$ cat config.mk
export PLATFORM = ihp-sg13g2
export DESIGN_NAME = demux_1_to_4
export DESIGN_NICKNAME = d
export VERILOG_FILES = /design/src/rtl/demux_pkg.sv /design/src/rtl/demux_chan_cnt.sv /design/src/rtl/demux_1_to_4.sv
export SDC_FILE = /design/constraint.sdc
export NUM_CORES = 1
export LEC_CHECK = 0
export ABC_AREA = 1
export ABC_CLOCK_PERIOD_IN_PS = 3750
export BUFFER_PORTS_ARGS = -buffer_cell sg13g2_buf_2
export CAP_MARGIN = 20
export CORE_ASPECT_RATIO = 1.5
export CORE_MARGIN = 22
export CORE_UTILIZATION = 55
export CTS_BUF_LIST = sg13g2_buf_16
export DETAILED_ROUTE_END_ITERATION = 12
export GPL_ROUTABILITY_DRIVEN = 1
export PLACE_DENSITY = 0.83
export SETUP_SLACK_MARGIN = 0.3
export SLEW_MARGIN = 20
export SYNTH_ARGS = -nofsm -noshare
export SYNTH_HDL_FRONTEND = slang
export SYNTH_SLANG_ARGS = --single-unit
$ cat constraint.sdc
create_clock -name i_clk -period 3.75 [get_ports i_clk]
set_input_delay 0.75 -clock i_clk [delete_from_list [all_inputs] [get_ports i_clk]]
set_output_delay 0.75 -clock i_clk [all_outputs]
set_load 0.01 [all_outputs]
$ cat src/rtl/demux_pkg.sv
// Shared defaults and select decode for the 1-to-4 demultiplexer.
package demux_pkg;

    localparam int DATA_WIDTH_DEF = 1;
    localparam int CNT_WIDTH_DEF  = 16;
    localparam int NUM_OUT        = 4;

    typedef enum logic [1:0] {
        SEL_OUT_1 = 2'd0,
        SEL_OUT_2 = 2'd1,
        SEL_OUT_3 = 2'd2,
        SEL_OUT_4 = 2'd3
    } sel_idx_t;

    function automatic logic [NUM_OUT-1:0] sel_onehot(input sel_idx_t sel);
        logic [NUM_OUT-1:0] oh;
        oh      = '0;
        oh[sel] = 1'b1;
        return oh;
    endfunction

endpackage

$ cat src/rtl/demux_chan_cnt.sv
// Per-output transfer counter: saturates at all-ones, clear beats increment.
module demux_chan_cnt #(
    parameter int CNT_WIDTH = 16
) (
    input  logic                 i_clk,
    input  logic                 i_rst_n,
    input  logic                 i_clr,
    input  logic                 i_inc,
    output logic [CNT_WIDTH-1:0] o_cnt
);

    always_ff @(posedge i_clk or negedge i_rst_n) begin
        if (!i_rst_n) begin
            o_cnt <= '0;
        end else if (i_clr) begin
            o_cnt <= '0;
        end else if (i_inc && (o_cnt != '1)) begin
            o_cnt <= o_cnt + CNT_WIDTH'(1);
        end
    end

endmodule

$ cat src/rtl/demux_1_to_4.sv
// Registered 1-to-4 demultiplexer with per-output saturating transfer counters.
module demux_1_to_4
    import demux_pkg::*;
#(
    parameter int DATA_WIDTH = DATA_WIDTH_DEF,
    parameter int CNT_WIDTH  = CNT_WIDTH_DEF
) (
    input  logic                  i_clk,
    input  logic                  i_rst_n,
    input  logic [DATA_WIDTH-1:0] i_data,
    input  logic                  i_valid,
    input  logic                  i_sel_1,
    input  logic                  i_sel_2,
    input  logic                  i_clr_cnt,
    output logic [DATA_WIDTH-1:0] o_data_1,
    output logic [DATA_WIDTH-1:0] o_data_2,
    output logic [DATA_WIDTH-1:0] o_data_3,
    output logic [DATA_WIDTH-1:0] o_data_4,
    output logic                  o_valid_1,
    output logic                  o_valid_2,
    output logic                  o_valid_3,
    output logic                  o_valid_4,
    output logic [CNT_WIDTH-1:0]  o_cnt_1,
    output logic [CNT_WIDTH-1:0]  o_cnt_2,
    output logic [CNT_WIDTH-1:0]  o_cnt_3,
    output logic [CNT_WIDTH-1:0]  o_cnt_4
);

    // Handshake: i_valid qualifies i_data with no ready, so every valid word is
    // accepted; data is routed even when invalid, and o_valid_N is one-hot or zero.
    sel_idx_t           sel;
    logic [NUM_OUT-1:0] hit;
    logic [NUM_OUT-1:0] inc;

    assign sel = sel_idx_t'({i_sel_2, i_sel_1});
    assign hit = sel_onehot(sel);
    assign inc = hit & {NUM_OUT{i_valid}};

    always_ff @(posedge i_clk or negedge i_rst_n) begin
        if (!i_rst_n) begin
            o_data_1  <= '0;
            o_data_2  <= '0;
            o_data_3  <= '0;
            o_data_4  <= '0;
            o_valid_1 <= 1'b0;
            o_valid_2 <= 1'b0;
            o_valid_3 <= 1'b0;
            o_valid_4 <= 1'b0;
        end else begin
            o_data_1  <= hit[0] ? i_data : '0;
            o_data_2  <= hit[1] ? i_data : '0;
            o_data_3  <= hit[2] ? i_data : '0;
            o_data_4  <= hit[3] ? i_data : '0;
            o_valid_1 <= inc[0];
            o_valid_2 <= inc[1];
            o_valid_3 <= inc[2];
            o_valid_4 <= inc[3];
        end
    end

    demux_chan_cnt #(.CNT_WIDTH(CNT_WIDTH)) u_cnt_1 (
        .i_clk  (i_clk),
        .i_rst_n(i_rst_n),
        .i_clr  (i_clr_cnt),
        .i_inc  (inc[0]),
        .o_cnt  (o_cnt_1)
    );

    demux_chan_cnt #(.CNT_WIDTH(CNT_WIDTH)) u_cnt_2 (
        .i_clk  (i_clk),
        .i_rst_n(i_rst_n),
        .i_clr  (i_clr_cnt),
        .i_inc  (inc[1]),
        .o_cnt  (o_cnt_2)
    );

    demux_chan_cnt #(.CNT_WIDTH(CNT_WIDTH)) u_cnt_3 (
        .i_clk  (i_clk),
        .i_rst_n(i_rst_n),
        .i_clr  (i_clr_cnt),
        .i_inc  (inc[2]),
        .o_cnt  (o_cnt_3)
    );

    demux_chan_cnt #(.CNT_WIDTH(CNT_WIDTH)) u_cnt_4 (
        .i_clk  (i_clk),
        .i_rst_n(i_rst_n),
        .i_clr  (i_clr_cnt),
        .i_inc  (inc[3]),
        .o_cnt  (o_cnt_4)
    );

endmodule

## Word-level counts from Yosys, hierarchy flattened

Index checks and enable logic that the tools add are counted.

| word-level totals | value |
|---|---|
| RAM bits | 0 |
| latch bits | 0 |
| register bits after elaboration | 72 |
| memories | 0 |
| ROM bits | 0 |
| word-level logic and storage cells | 46 |

| cells by class | value |
|---|---|
| equality and inequality tests | 4 |
| reductions and logical operators | 9 |
| bitwise logic cells | 1 |
| shift operators | 0 |
| $mul | 0 |
| divide/modulo/power cells | 0 |
| $lt $le $gt $ge | 2 |
| muxes and demuxes | 14 |
| add/sub/neg operators | 4 |

Operators with widths:

| operator | count |
|---|---|
| 16-bit two-way mux | 8 |
| 16-bit by 1-bit adder with 16-bit output, second input constant | 4 |
| 16-bit inequality test, second input constant | 4 |
| 2-bit nonzero test | 4 |
| 1-bit logical AND | 5 |
| 1-bit two-way mux | 5 |
| 4-bit bitwise AND | 1 |
| 2-bit by 3-bit less-than comparator with 1-bit output, second input constant | 1 |
| 1-bit demux with 2-bit select | 1 |
| 2-bit by 1-bit greater-or-equal comparator with 1-bit output, second input constant | 1 |

## Longest topological paths before layout

Gate-level depths: netlist of run 1.

| depth | value |
|---|---|
| depth after elaboration | 8 |
| mapped depth | 12 |
| gate-level depth less buffers | 12 |

## By module

From an unflattened synthesis of run 1, not the netlist that was laid out.

| unflattened totals | value |
|---|---|
| cells, all modules | 539 |
| area total of the unflattened synthesis | 7322.9 sq um |

By module, submodules not included:

| module | times used | cells an instance | area an instance (sq um) |
|---|---|---|---|
| demux_chan_cnt | 4 | 129 | 1692.8 |
| demux_1_to_4 | 1 | 23 | 551.6 |

## Least setup slack after synthesis of run 1

Ideal clock, no wire load.

| timing path | value |
|---|---|
| kind | input -> register |
| from | in i_sel_1 |
| to | reg u_cnt_2.o_cnt[4] |
| library setup time | 0.118 ns |
| arrival | 1.560 ns |
| path slack | 2.072 ns |
| stages | 8 |
| path through | buf_1 inv_1 nor3_1 nand2_2 nand2_2 buf_8 nand2_2 nand2_2 |

| between the ends | value |
|---|---|
| word-level cells in the longest chain between the ends | 7 |
| elaborated cells between the ends (all ways) | 8 |

Ends and longest elaborated chain:

| item | RTL line | RTL |
|---|---|---|
| from (decl) | demux_1_to_4.sv:12 | `input logic i_sel_1,` |
| 2-bit by 3-bit less-than comparator with 1-bit output (not written as such) or 2-bit by 1-bit greater-or-equal comparator with 1-bit output (tied branches) | demux_pkg.sv:18 | `oh[sel] = 1'b1;` |
| 1-bit logical AND (not written as such) | demux_pkg.sv:18 |  |
| 1-bit two-way mux (not written as such) | demux_pkg.sv:18 |  |
| 1-bit demux with 2-bit select * | demux_pkg.sv:18 |  |
| 4-bit bitwise AND * | demux_1_to_4.sv:37 | `assign inc = hit & {NUM_OUT{i_valid}};` |
| via u_cnt_2.i_inc | demux_chan_cnt.sv:8 | `input logic i_inc,` |
| 1-bit logical AND * | demux_chan_cnt.sv:17 | `end else if (i_inc && (o_cnt != '1)) begin` |
| 2-bit nonzero test (no line) * | -- |  |
| to (signal assigned) | demux_chan_cnt.sv:18 | `o_cnt <= o_cnt + CNT_WIDTH'(1);` |
| to (decl) | demux_chan_cnt.sv:9 | `output logic [CNT_WIDTH-1:0] o_cnt` |

The timed path passes the listed nets; every way through them passes the cells marked *.
A chain may end at the register's enable or synchronous reset.

## Worst setup path after layout of run 1

| timing path | value |
|---|---|
| from | reg u_cnt_3.o_cnt[0] |
| to | reg u_cnt_3.o_cnt[3] |

| between the ends | value |
|---|---|
| word-level cells in the longest chain between the ends | 3 |
| elaborated cells between the ends (all ways) | 6 |

Ends and longest elaborated chain:

| item | RTL line |
|---|---|
| from (decl) | demux_chan_cnt.sv:9 |
| from (signal assigned) | demux_chan_cnt.sv:18 |
| 16-bit by 1-bit adder with 16-bit output or 16-bit inequality test (tied branches) | demux_chan_cnt.sv:18, demux_chan_cnt.sv:17 |
| 16-bit two-way mux or 1-bit logical AND (tied branches) | demux_chan_cnt.sv:17 |
| 16-bit two-way mux or 2-bit nonzero test (tied branches) | -- |

Parallel ways exist; a longest one is shown, timed or not. The select of a mux whose other input is x is not followed.

==> results of run 1 <==
[synthesized netlist by cell type]
master | number | share of area, %
inv_4 | 1 | 0.15
inv_2 | 2 | 0.20
nor3_1 | 58 | 7.1
nor3_2 | 12 | 2.7
dfrbpq_1 | 72 | 48
nand3_1 | 68 | 8.4
buf_1 | 11 | 1.1
nand4_1 | 12 | 1.8
a21oi_1 | 12 | 1.5
inv_1 | 69 | 5.1
nor2_1 | 58 | 5.7
buf_8 | 3 | 0.96
o21ai_1 | 2 | 0.25
buf_2 | 5 | 0.62
nand2_2 | 32 | 4.7
nand2_1 | 112 | 11
nor4_1 | 4 | 0.59
buf_4 | 1 | 0.20
[critical path, cell delays in order, from the launching register on]
cell,delay [ns]
dfrbpq_1,0.22
nand2_2,0.09
nor3_2,0.12
nand4_1,0.17
nor3_2,0.16
nand4_1,0.25
nor3_2,0.17
nand3_1,0.20
nand2_2,0.08
buf_1,0.18
buf_1,0.16
inv_1,0.12
nand2_1,0.06
nand2_1,0.06
[flip-flops by register name, summed over array words and instances (netlist names)]
signal	cells
o_data_1	1
o_data_2	1
o_data_3	1
o_data_4	1
o_valid_1	1
o_valid_2	1
o_valid_3	1
o_valid_4	1
u_cnt_1.o_cnt	16
u_cnt_2.o_cnt	16
u_cnt_3.o_cnt	16
u_cnt_4.o_cnt	16
[how the worst min path moves through the flow]
stage	end	depth (start not counted)	startpoint
global route	u_cnt_4.o_cnt[7]$_DFFE_PN0P_	2	u_cnt_4.o_cnt[7]$_DFFE_PN0P_
floorplan	u_cnt_4.o_cnt[7]$_DFFE_PN0P_	2	u_cnt_4.o_cnt[7]$_DFFE_PN0P_
finish	u_cnt_4.o_cnt[7]$_DFFE_PN0P_	2	u_cnt_4.o_cnt[7]$_DFFE_PN0P_
detailed placement	u_cnt_4.o_cnt[7]$_DFFE_PN0P_	2	u_cnt_4.o_cnt[7]$_DFFE_PN0P_
global placement	u_cnt_4.o_cnt[7]$_DFFE_PN0P_	2	u_cnt_4.o_cnt[7]$_DFFE_PN0P_
CTS	u_cnt_4.o_cnt[7]$_DFFE_PN0P_	2	u_cnt_4.o_cnt[7]$_DFFE_PN0P_
[layout make-up]
| type | count | area [um^2] | area share [%] |
|---|---|---|---|
| clock inverter | 8 | 43.55 | 0.4874 |
| multi-input combinational | 370 | 3222 | 36.07 |
| sequential | 72 | 3527 | 39.48 |
| timing repair buffer | 114 | 968.9 | 10.84 |
| inverter | 72 | 401.0 | 4.488 |
| clock buffer | 17 | 771.1 | 8.631 |
[power groups by stage]
stage	logic, mW	clock network, mW	registers, mW
2_1_floorplan	0.0318	0	1.06
4_1_cts	0.0614	0.932	1.05
3_5_place_dp	0.0613	0	1.06
3_3_place_gp	0.0595	0	1.06
6_report	0.0607	0.922	1.05
5_1_grt	0.0677	0.965	1.05
[cells in the final DEF, fill, tap and decap left out]
cell type and count:
buf_2 78, buf_1 36, inv_2 2, buf_16 17, a21oi_1 12, dfrbpq_1 72
nand3_1 68, nor3_1 58, nor4_1 4, nand2_1 112, nor3_2 12, nand4_1 12
nor2_1 58, inv_4 1, o21ai_1 2, inv_1 77, nand2_2 32
[cells by family after synthesis]
kind of cell,after synthesis
and+or+nand+nor,356
buffers and inverters,92
DFF,72
AOI/OAI and AO/OA,14
[per-layer routing]
metal	GRT usage [%]	vias up	wire length (um)
Metal5	0	-	0
Metal4	0.03722	0	486
Metal3	10.69	93	5571
Metal2	24.16	1696	8658
Metal1	-	2016	-
[stage by stage]
| stage | hold WS [ns] | setup WS [ns] | instances | area (um^2) |
|---|---|---|---|---|
| floorplan | 0.3148 | 2.072 | 534 | 7361 |
| global placement | 0.3028 | 1.595 | 628 | 8119 |
| detailed placement | 0.3144 | 1.507 | 628 | 8119 |
| CTS | 0.3215 | 1.597 | 653 | 8934 |
| global route | 0.3447 | 1.305 | 653 | 8934 |
| finish | 0.3163 | 1.574 | 653 | 8934 |
==> impl_results.md, run 1 <==
- Status: finished, violations left
- Failing checks: max-fanout violations
- Final Setup Violations: 0
- Number of global-route vias before repair: 3635
- Area grow syn2layout: 21.37%
- WP data required: 3.84 ns
- Pint: 1.725 mW
- Clock share of power: 45.3%
- Library cells used by synthesis: 18
- DPL Wire Length: 11.54 mm
- First-pass GRT wire length: 23.43 mm
- ANT nets after route: 0
- RSZ-0062 raised after global routing: no
- Slew Viols, Final: 0
- Critical R2R Capture: u_cnt_3.o_cnt[3]$_DFFE_PN0P_
- Die Area: 25710 um^2
- NumNets Final: 654
- Max-fanout violation count: 1
- Simple-gate portion of the synthesized area: 42.05%
- FF-to-FF Start: u_cnt_3.o_cnt[0]$_DFFE_PN0P_
- CP startpoint kind: flop
- FF-to-FF setup slack: 1.57 ns
- DRC: 0
- DRT Wirelength: 14.72 mm
- Worst setup EP type: flop
- DR iter-0 viols: 257
- CTS root buf: buf_16
- PostCTS Resize Cnt: 0
- CP Capture Point: u_cnt_3.o_cnt[3]$_DFFE_PN0P_
- Worst Reg-to-Reg Cells: 13
- Complex-gate fraction of the synthesized area: 1.725%
- Static leakage: around 320 nW
- Max-slew headroom: between 80% and 90%
- Sw frac: 15.30%
- Sw Pwr: 0.3115 mW
- # IOs: 79
- Hold Fails Final Rpt: 0
- Logic pwr share: approximately 3.0%
- Crit path DAT: 2.26 ns
- Sequential fraction of the synthesis area: 47.92%
- Fmax: 459.6 MHz
- Syn Std Cell Area: between 7000 and 8000 um^2
- CTS HTree Levels: 4
- TAP cells: 0
- Die width: 138.5 um
- Worst min-delay path class: reg2reg
- Setup Skew: 0.01135 ns
- Total negative setup slack: 0 ns
- Flops & latches, synth: 72
- Site row count: 37
- Main combinational cell family by area after synthesis: simple AND/OR/NAND/NOR gates
- Clock-pin slew on the worst setup and hold paths: around 0.02 ns
- Post-CTS setup repair buffer count: 0
- Syn Inst Count: 534
- Starting Density: 55.94%
- Largest net degree at the start of global routing: 17
- Total power: about 2 mW
- Utilization after layout: 67.90%
- RD Place Congestion: approximately 0.5
- Initial antenna violation count: 0
- Mapped Nets: 541
- Min cycle time layout: 2.176 ns
- Peak supply drop: roughly 0.0017 V
- Via/cell ratio: ~5.8
- Vias: 3805
- Total grt overflow: 0
- Crit Path Class: reg2reg
- Core area: around 13000 um^2
- Crit-path max FO: 8
- Bufs on Longest Clock Path: 2
- Fin crit share: between 50% and 60%
- Total track usage: 8.244%
- Clock Latency Late Sink: 0.22 ns
- Max cap viols: 0
- Multiplexer area fraction after synthesis: 0%
- Clock sinks: just over 70
- Chip height: 185.7 um
- Diodes inserted: 0
- Syn Area/Cell: approximately 14 um^2
- Post-synthesis xor/xnor area fraction: 0%
- Fillers: 657
- PortBufs: 78
- Worst Tran Pin Value: approximately 0.50 ns
- TritonCTS clock tree: done
- Wire length per cell: 22.54 um
- Share of cells above drive strength 1: 21.75%
- Cell area power density: 227.9 nW/um^2
- Pre-antenna DRT Iters: 4
- Sequential power share: 51.8%
- YS warnings: 1
- Hold Buf Count CTS: 0
- CP Launch Point: u_cnt_3.o_cnt[0]$_DFFE_PN0P_
- CTS buffer count: 17
Power figures use the tool's default switching activity.
==> run 2: changes to the inputs <==
Settings changed: ABC_CLOCK_PERIOD_IN_PS 3750 to 1800, CORE_UTILIZATION 55 to 51, PLACE_DENSITY 0.83 to 0.81.
Clock period 3.75 ns to 1.8 ns, I/O delays scaled along.
==> impl_results.md, run 2 (synthesized netlist as in run 1, its figures left out) <==
- Total grt overflow: 0 (unchanged)
- Bufs on Longest Clock Path: 2 (unchanged)
- Crit-path max FO: 2 (-6)
- Worst Reg-to-Reg Cells: 21 (+8)
- Chip height: 191.1 um (+2.9%)
- DPL Wire Length: 11.92 mm (+3.3%)
- Setup Skew: 0.007288 ns (-0.004062 ns)
- Crit path DAT: 1.79 ns (-0.47 ns)
- ANT nets after route: 0 (unchanged)
- Core area: 14070 um^2 (+6.9%)
- Worst setup EP type: flop
- Clock Latency Late Sink: 0.21 ns (about the same)
- Worst min-delay path class: in2reg
- CP delay by family, top: buffers and inverters
- Most common cell after layout, fill and taps aside: buf_1
- Total track usage: 8.893% (+0.65 points)
- Diodes inserted: 0 (unchanged)
- Clock share of power: 45.2% (about the same)
- Max-fanout violation count: 1 (unchanged)
- Static leakage: 311.9 nW (-1.9%)
- Via/cell ratio: 5.858 (+0.54%)
- Initial antenna violation count: 0 (unchanged)
- Failing checks: max-fanout violations
- DRC: 0 (unchanged)
- Final Setup Violations: 0 (unchanged)
- # IOs: 79 (unchanged)
- Status: finished, violations left
- Worst Tran Pin Value: 0.2395 ns (-0.2602 ns)
- Fin crit share: 94.31% (+36 points)
- Min cycle time layout: 1.698 ns (-0.4780 ns)
- CTS root buf: buf_16
- Clock-pin slew on the worst setup and hold paths: 0.02 ns (about the same)
- RD Place Congestion: 0.5295 (+2.9%)
- Hold Fails Final Rpt: 0 (unchanged)
- First-pass GRT wire length: 26.89 mm (+15%)
- Max-slew headroom: 90.45% (+10 points)
- Number of global-route vias before repair: 4093 (+13%)
- Die width: 142.1 um (+2.6%)
- Vias: 4593 (+21%)
- Die Area: 27160 um^2 (+5.6%)
- Fillers: 606 (-7.8%)
- Pint: 3.640 mW (+110%)
- Wire length per cell: 22.83 um (+1.3%)
- Hold path cells: 2 (unchanged)
- Final WS setup: 0.1024 ns (-1.472 ns)
- CTS buffer count: 17 (unchanged)
- Worst path depth: 21 (+8)
- Worst path slowest cell: dfrbpq_2
- Max cap viols: 0 (unchanged)
- Crit Path Class: reg2reg
- Sw frac: 16.02% (+0.72 points)
- Clock sinks: 72 (unchanged)
- Pre-antenna DRT Iters: 4 (unchanged)
- Starting Density: 52.33% (-3.6 points)
- Peak supply drop: 0.004063 V (+140%)
- Slew Viols, Final: 0 (unchanged)
- RSZ-0062 raised after global routing: yes
- TritonCTS clock tree: done
- Sw Pwr: 0.6944 mW (+120%)
- DRT Wirelength: 17.90 mm (+22%)
- Total power: 4.335 mW (+110%)
- Site row count: 38 (+2.7%)
- NumNets Final: 778 (+19%)
- Place WS: 0.01312 ns (-1.494 ns)
- Worst path max stage delay: 0.19 ns (-0.06 ns)
- WP data required: 1.89 ns (-1.95 ns)
- Logic pwr share: 4.2% (+1.2 points)
- CP Cell Sequence: nand2_2, buf_1, buf_1, buf_1, buf_1, buf_2, buf_1, buf_1, buf_1, buf_1, buf_1, buf_1, buf_1, buf_1, buf_2, buf_2, nor2_2, nor2_2, nor3_2, nand2_1, nand2_1
- Share of cells above drive strength 1: 30.61% (+8.9 points)
- Sequential power share: 50.7% (-1.1 points)
- Largest net degree at the start of global routing: 17 (unchanged)
- CP startpoint kind: flop
- PortBufs: 78 (unchanged)
- TAP cells: 0 (unchanged)
- Commonest cells after routing, fill and taps aside: 135 x buf_1, 92 x buf_2, 78 x nand2_1, 75 x inv_1, 68 x nand3_1
- Cell area power density: 418.7 nW/um^2 (+84%)
- Area grow syn2layout: 40.65%
- Buf/Inv on CP: 15 (+12)
- CP dominant cell by count: buf_1
- DR iter-0 viols: 329 (+28%)
- CTS HTree Levels: 4 (unchanged)
- Fmax: 589.1 MHz (+28%)
## run 2: cell count changes in the layout (fill, tap and decap cells not counted), moves of 6 or more
cell,change
buf_1,+99
nand2_1,-34
nand2_2,+34
dfrbpq_1,-16
dfrbpq_2,+16
buf_2,+14
buf_8,+9
nor3_1,-7
nor3_2,+7
inv_2,+6
## run 2: metrics by stage
step                setup TNS (ns)  cell area, um^2  hold slack (ns)  std cells  util [%]
finish                           0            10350           0.2999        784     73.61
global route              -0.01426            10350           0.2911        784     73.61
CTS                              0             9907           0.2852        754     70.43
detailed placement               0             8364           0.3075        655     59.47
global placement                 0             8364           0.3014        655     59.47
floorplan                        0             7415           0.3022        534         -
## run 2: power groups by stage
stage,logic (mW),clock network (mW),registers (mW)
5_1_grt,0.196,2.06,2.20
3_5_place_dp,0.138,0,2.22
4_1_cts,0.164,1.98,2.20
6_report,0.180,1.96,2.20
3_3_place_gp,0.135,0,2.22
2_1_floorplan,0.0688,0,2.22
## run 2: worst reg2reg max path: stages (launching register included)
cell,delay (ns)
dfrbpq_2,0.19
nand2_2,0.06
buf_1,0.07
buf_1,0.06
buf_1,0.06
buf_1,0.06
buf_2,0.07
buf_1,0.06
buf_1,0.07
buf_1,0.07
buf_1,0.08
buf_1,0.07
buf_1,0.07
buf_1,0.06
buf_1,0.07
buf_2,0.08
buf_2,0.08
nor2_2,0.08
nor2_2,0.05
nor3_2,0.08
nand2_1,0.06
nand2_1,0.04
## run 2: cell type report
| cell class | count | area (um^2) | share of cell area [%] |
|---|---|---|---|
| clock inverters | 15 | 81.65 | 0.7886 |
| multi-input cells | 370 | 3453 | 33.35 |
| clock buffers | 17 | 771.1 | 7.448 |
| flip-flops and latches | 72 | 3556 | 34.35 |
| inverters | 72 | 435.5 | 4.206 |
| repair buffers | 238 | 2056 | 19.86 |
## run 2: routing by layer
metal	wire [um]	vias to the layer above	global-route usage [%]	part of all wire, %
Metal1	-	2283	-	-
Metal5	0	-	0	0
Metal3	6783	212	11.18	38
Metal2	9884	2098	25.92	55
Metal4	1235	0	0.2750	6.9
## run 2: path summary, 6_finish.rpt
path	slack (ns)	start	endpoint
worst max-delay path	0.10	u_cnt_4.o_cnt[0]$_DFFE_PN0P_	u_cnt_4.o_cnt[3]$_DFFE_PN0P_
max in group asynchronous	0.89	i_rst_n	u_cnt_2.o_cnt[11]$_DFFE_PN0P_
min in group asynchronous	0.39	i_rst_n	o_data_1$_DFF_PN0_
worst max register to register	0.10	u_cnt_4.o_cnt[0]$_DFFE_PN0P_	u_cnt_4.o_cnt[3]$_DFFE_PN0P_
worst min-delay path	0.30	i_sel_1	o_data_1$_DFF_PN0_
worst min register to register	0.32	u_cnt_1.o_cnt[12]$_DFFE_PN0P_	u_cnt_1.o_cnt[12]$_DFFE_PN0P_
## run 2: what timing repair did
item | CTS | global route
endpoints found under the setup margin | 62 | 64
setup buffers | 67 | 30
pin swaps | 30 | 26
hold buffers | 0 | 0
hold endpoints to repair | 0 | 0
resized for setup | 48 | 44
==> run 3: changes to the inputs <==
Settings changed: CORE_MARGIN 22 to 30, GPL_TIMING_DRIVEN set to 0.
==> impl_results.md, run 3 (synthesized netlist as in run 1, its figures left out) <==
- Status: finished, violations left
- Failing checks: max-fanout violations, negative setup slack
- WP data required: 1.90 ns (about the same)
- CTS HTree Levels: 4 (unchanged)
- TAP cells: 0 (unchanged)
- Crit path DAT: 2.26 ns (+0.47 ns)
- TritonCTS clock tree: done
- Worst min-delay path class: reg2reg
- Cell area power density: 378.1 nW/um^2 (-9.7%)
- Layout Cells excl Fill: 893 (+14%)
- Vias: 6196 (+35%)
- Final WS setup: -0.3598 ns (-0.4622 ns)
- Chip height: 207.1 um (+8.4%)
- ANT nets after route: 0 (unchanged)
- Initial antenna violation count: 0 (unchanged)
- Sw Pwr: 0.8160 mW (+18%)
- Fin crit share: 120.0% (+26 points)
- Die Area: 32750 um^2 (+21%)
- Sequential power share: 49.0% (-1.7 points)
- Max-fanout violation count: 1 (unchanged)
- Placed instance count: 639 (-2.4%)
- Hold Fails Final Rpt: 0 (unchanged)
- Starting Density: 52.59% (+0.26 points)
- First-pass GRT wire length: 36.01 mm (+34%)
- Diodes inserted: 0 (unchanged)
- Clock Latency Late Sink: 0.22 ns (about the same)
- Min cycle time layout: 2.160 ns (+0.4622 ns)
- DR WL Metal4: 5.892 mm (+380%)
- RD Place Congestion: 0.5333 (+0.72%)
- Pint: 3.665 mW (+0.69%)
- Commonest cells after routing, fill and taps aside: 204 x buf_1, 118 x buf_2, 79 x nand2_2, 68 x nand3_1, 65 x nand2_1
- Fmax: 463.0 MHz (-21%)
- Logic pwr share: 5.5% (+1.3 points)
- FF/Latch Area: 3556 um^2 (unchanged)
- Final Setup Violations: 47 (+47)
- Total grt overflow: 0 (unchanged)
- CTS buffer count: 17 (unchanged)
- Total track usage: 10.18% (+1.3 points)
- Worst Tran Pin Value: 0.5221 ns (+0.2827 ns)
- Wire length per cell: 34.38 um (+51%)
- Setup Skew: 0.01055 ns (+0.003267 ns)
- Place WS: -0.3169 ns (-0.3300 ns)
- DPL Wire Length: 13.58 mm (+14%)
- Bufs on Longest Clock Path: 2 (unchanged)
- Placed Area: 8314 um^2 (-0.61%)
- Total negative setup slack: -8.896 ns (-8.896 ns)
- Share of cells above drive strength 1: 36.95% (+6.3 points)
- CTS root buf: buf_16
- Multi-input logic area: 3643 um^2 (+5.5%)
- RSZ-0062 raised after global routing: yes
- Worst setup EP type: flop
- Pre-antenna DRT Iters: 5 (+1)
- Hold Buf Count CTS: 0 (unchanged)
- Crit-path max FO: 3 (+1)
- DRT Wirelength: 30.70 mm (+71%)
- Total power: 4.481 mW (+3.4%)
- Peak supply drop: 0.007089 V (+74%)
- Area grow syn2layout: 61.03%
- Most common cell after layout, fill and taps aside: buf_1
- # IOs: 79 (unchanged)
- Final instance area: 11850 um^2 (+14%)
- DR iter-0 viols: 663 (+100%)
- Number of global-route vias before repair: 4948 (+21%)
- Max-slew headroom: 79.18% (-11 points)
- PortBufs: 75 (-3.8%)
- Largest net degree at the start of global routing: 17 (unchanged)
- CP startpoint kind: flop
- Clock sinks: 72 (unchanged)
- Metal3 Wirelength: 10.82 mm (+60%)
- DRC: 0 (unchanged)
- Crit Path Class: reg2reg
- Worst hold slack: 0.3191 ns (+0.01926 ns)
- Die width: 158.1 um (+11%)
- Clock share of power: 45.5% (+0.3 points)
- Sw frac: 18.21% (+2.2 points)
- Utilization after layout: 84.69% (+11 points)
- Fillers: 387 (-36%)
- Slew Viols, Final: 0 (unchanged)
- Via/cell ratio: 6.938 (+18%)
- Static leakage: 266.9 nW (-14%)
- Core area: 14000 um^2 (-0.49%)
- Clock-pin slew on the worst setup and hold paths: 0.03 ns (about the same)
- Site row count: 38 (unchanged)
- NumNets Final: 889 (+14%)
- Metal2 WL: 13.86 mm (+40%)
- Max cap viols: 0 (unchanged)
-- run 3: cell count changes in the layout (fill, tap and decap cells not counted), sizes merged --
cell	delta
buf	+111
inv	-2
-- run 3: power groups by stage --
| stage | Clock (mW) | Combinational [mW] | Sequential (mW) |
|---|---|---|---|
| after floorplan | 0 | 0.0688 | 2.22 |
| after global placement | 0 | 0.133 | 2.22 |
| after detailed placement | 0 | 0.153 | 2.22 |
| after CTS | 1.96 | 0.196 | 2.20 |
| after global routing | 2.09 | 0.256 | 2.20 |
| final | 2.04 | 0.246 | 2.20 |
-- run 3: cell type report --
class                   count  area share, %
repair buffers            329          25.90
clock buffers              17          6.505
inverters                  72          4.056
clock inverters            13         0.5970
flip-flops and latches     72          30.00
plain buffers              20          2.204
multi-input cells         370          30.74
-- run 3: what timing repair did --
action,4_1_cts,5_1_grt
setup endpoints to repair,64,64
pin swaps,55,59
resized for setup,105,97
setup buffers,184,40
-- run 3: critical path, stage by stage, from the launching register on --
cell and delay (ns):
dfrbpq_2 0.20, nand2_2 0.08, nor3_2 0.11, buf_1 0.09, buf_1 0.07, buf_1 0.09, buf_1 0.08, buf_1 0.06
buf_1 0.07, buf_1 0.07, buf_1 0.07, buf_1 0.06, buf_1 0.06, buf_1 0.08, buf_1 0.08, buf_1 0.07
buf_1 0.09, buf_1 0.09, buf_2 0.09, nand2_2 0.06, inv_4 0.04, nand2_2 0.05, inv_2 0.04, nor2_2 0.04
nor3_2 0.08, nand2_1 0.07, nand2_1 0.04
-- run 3: layer usage --
| layer | track usage [%] | up-vias | share of wire (%) |
|---|---|---|---|
| Metal5 | 0 | - | 0.40 |
| Metal4 | 1.282 | 20 | 19 |
| Metal3 | 12.49 | 761 | 35 |
| Metal2 | 28.86 | 2904 | 45 |
| Metal1 | - | 2511 | - |
-- run 3: path summary, 6_finish.rpt --
check	from	to	slack (ns)	depth (start not counted)
max	u_cnt_3.o_cnt[0]$_DFFE_PN0P_	u_cnt_3.o_cnt[6]$_DFFE_PN0P_	-0.36	26
max in group asynchronous	i_rst_n	u_cnt_4.o_cnt[0]$_DFFE_PN0P_	0.65	4
max reg2reg	u_cnt_3.o_cnt[0]$_DFFE_PN0P_	u_cnt_3.o_cnt[6]$_DFFE_PN0P_	-0.36	26
min in group asynchronous	i_rst_n	u_cnt_4.o_cnt[8]$_DFFE_PN0P_	0.50	2
min	u_cnt_3.o_cnt[3]$_DFFE_PN0P_	u_cnt_3.o_cnt[3]$_DFFE_PN0P_	0.32	2
min reg2reg	u_cnt_3.o_cnt[3]$_DFFE_PN0P_	u_cnt_3.o_cnt[3]$_DFFE_PN0P_	0.32	2
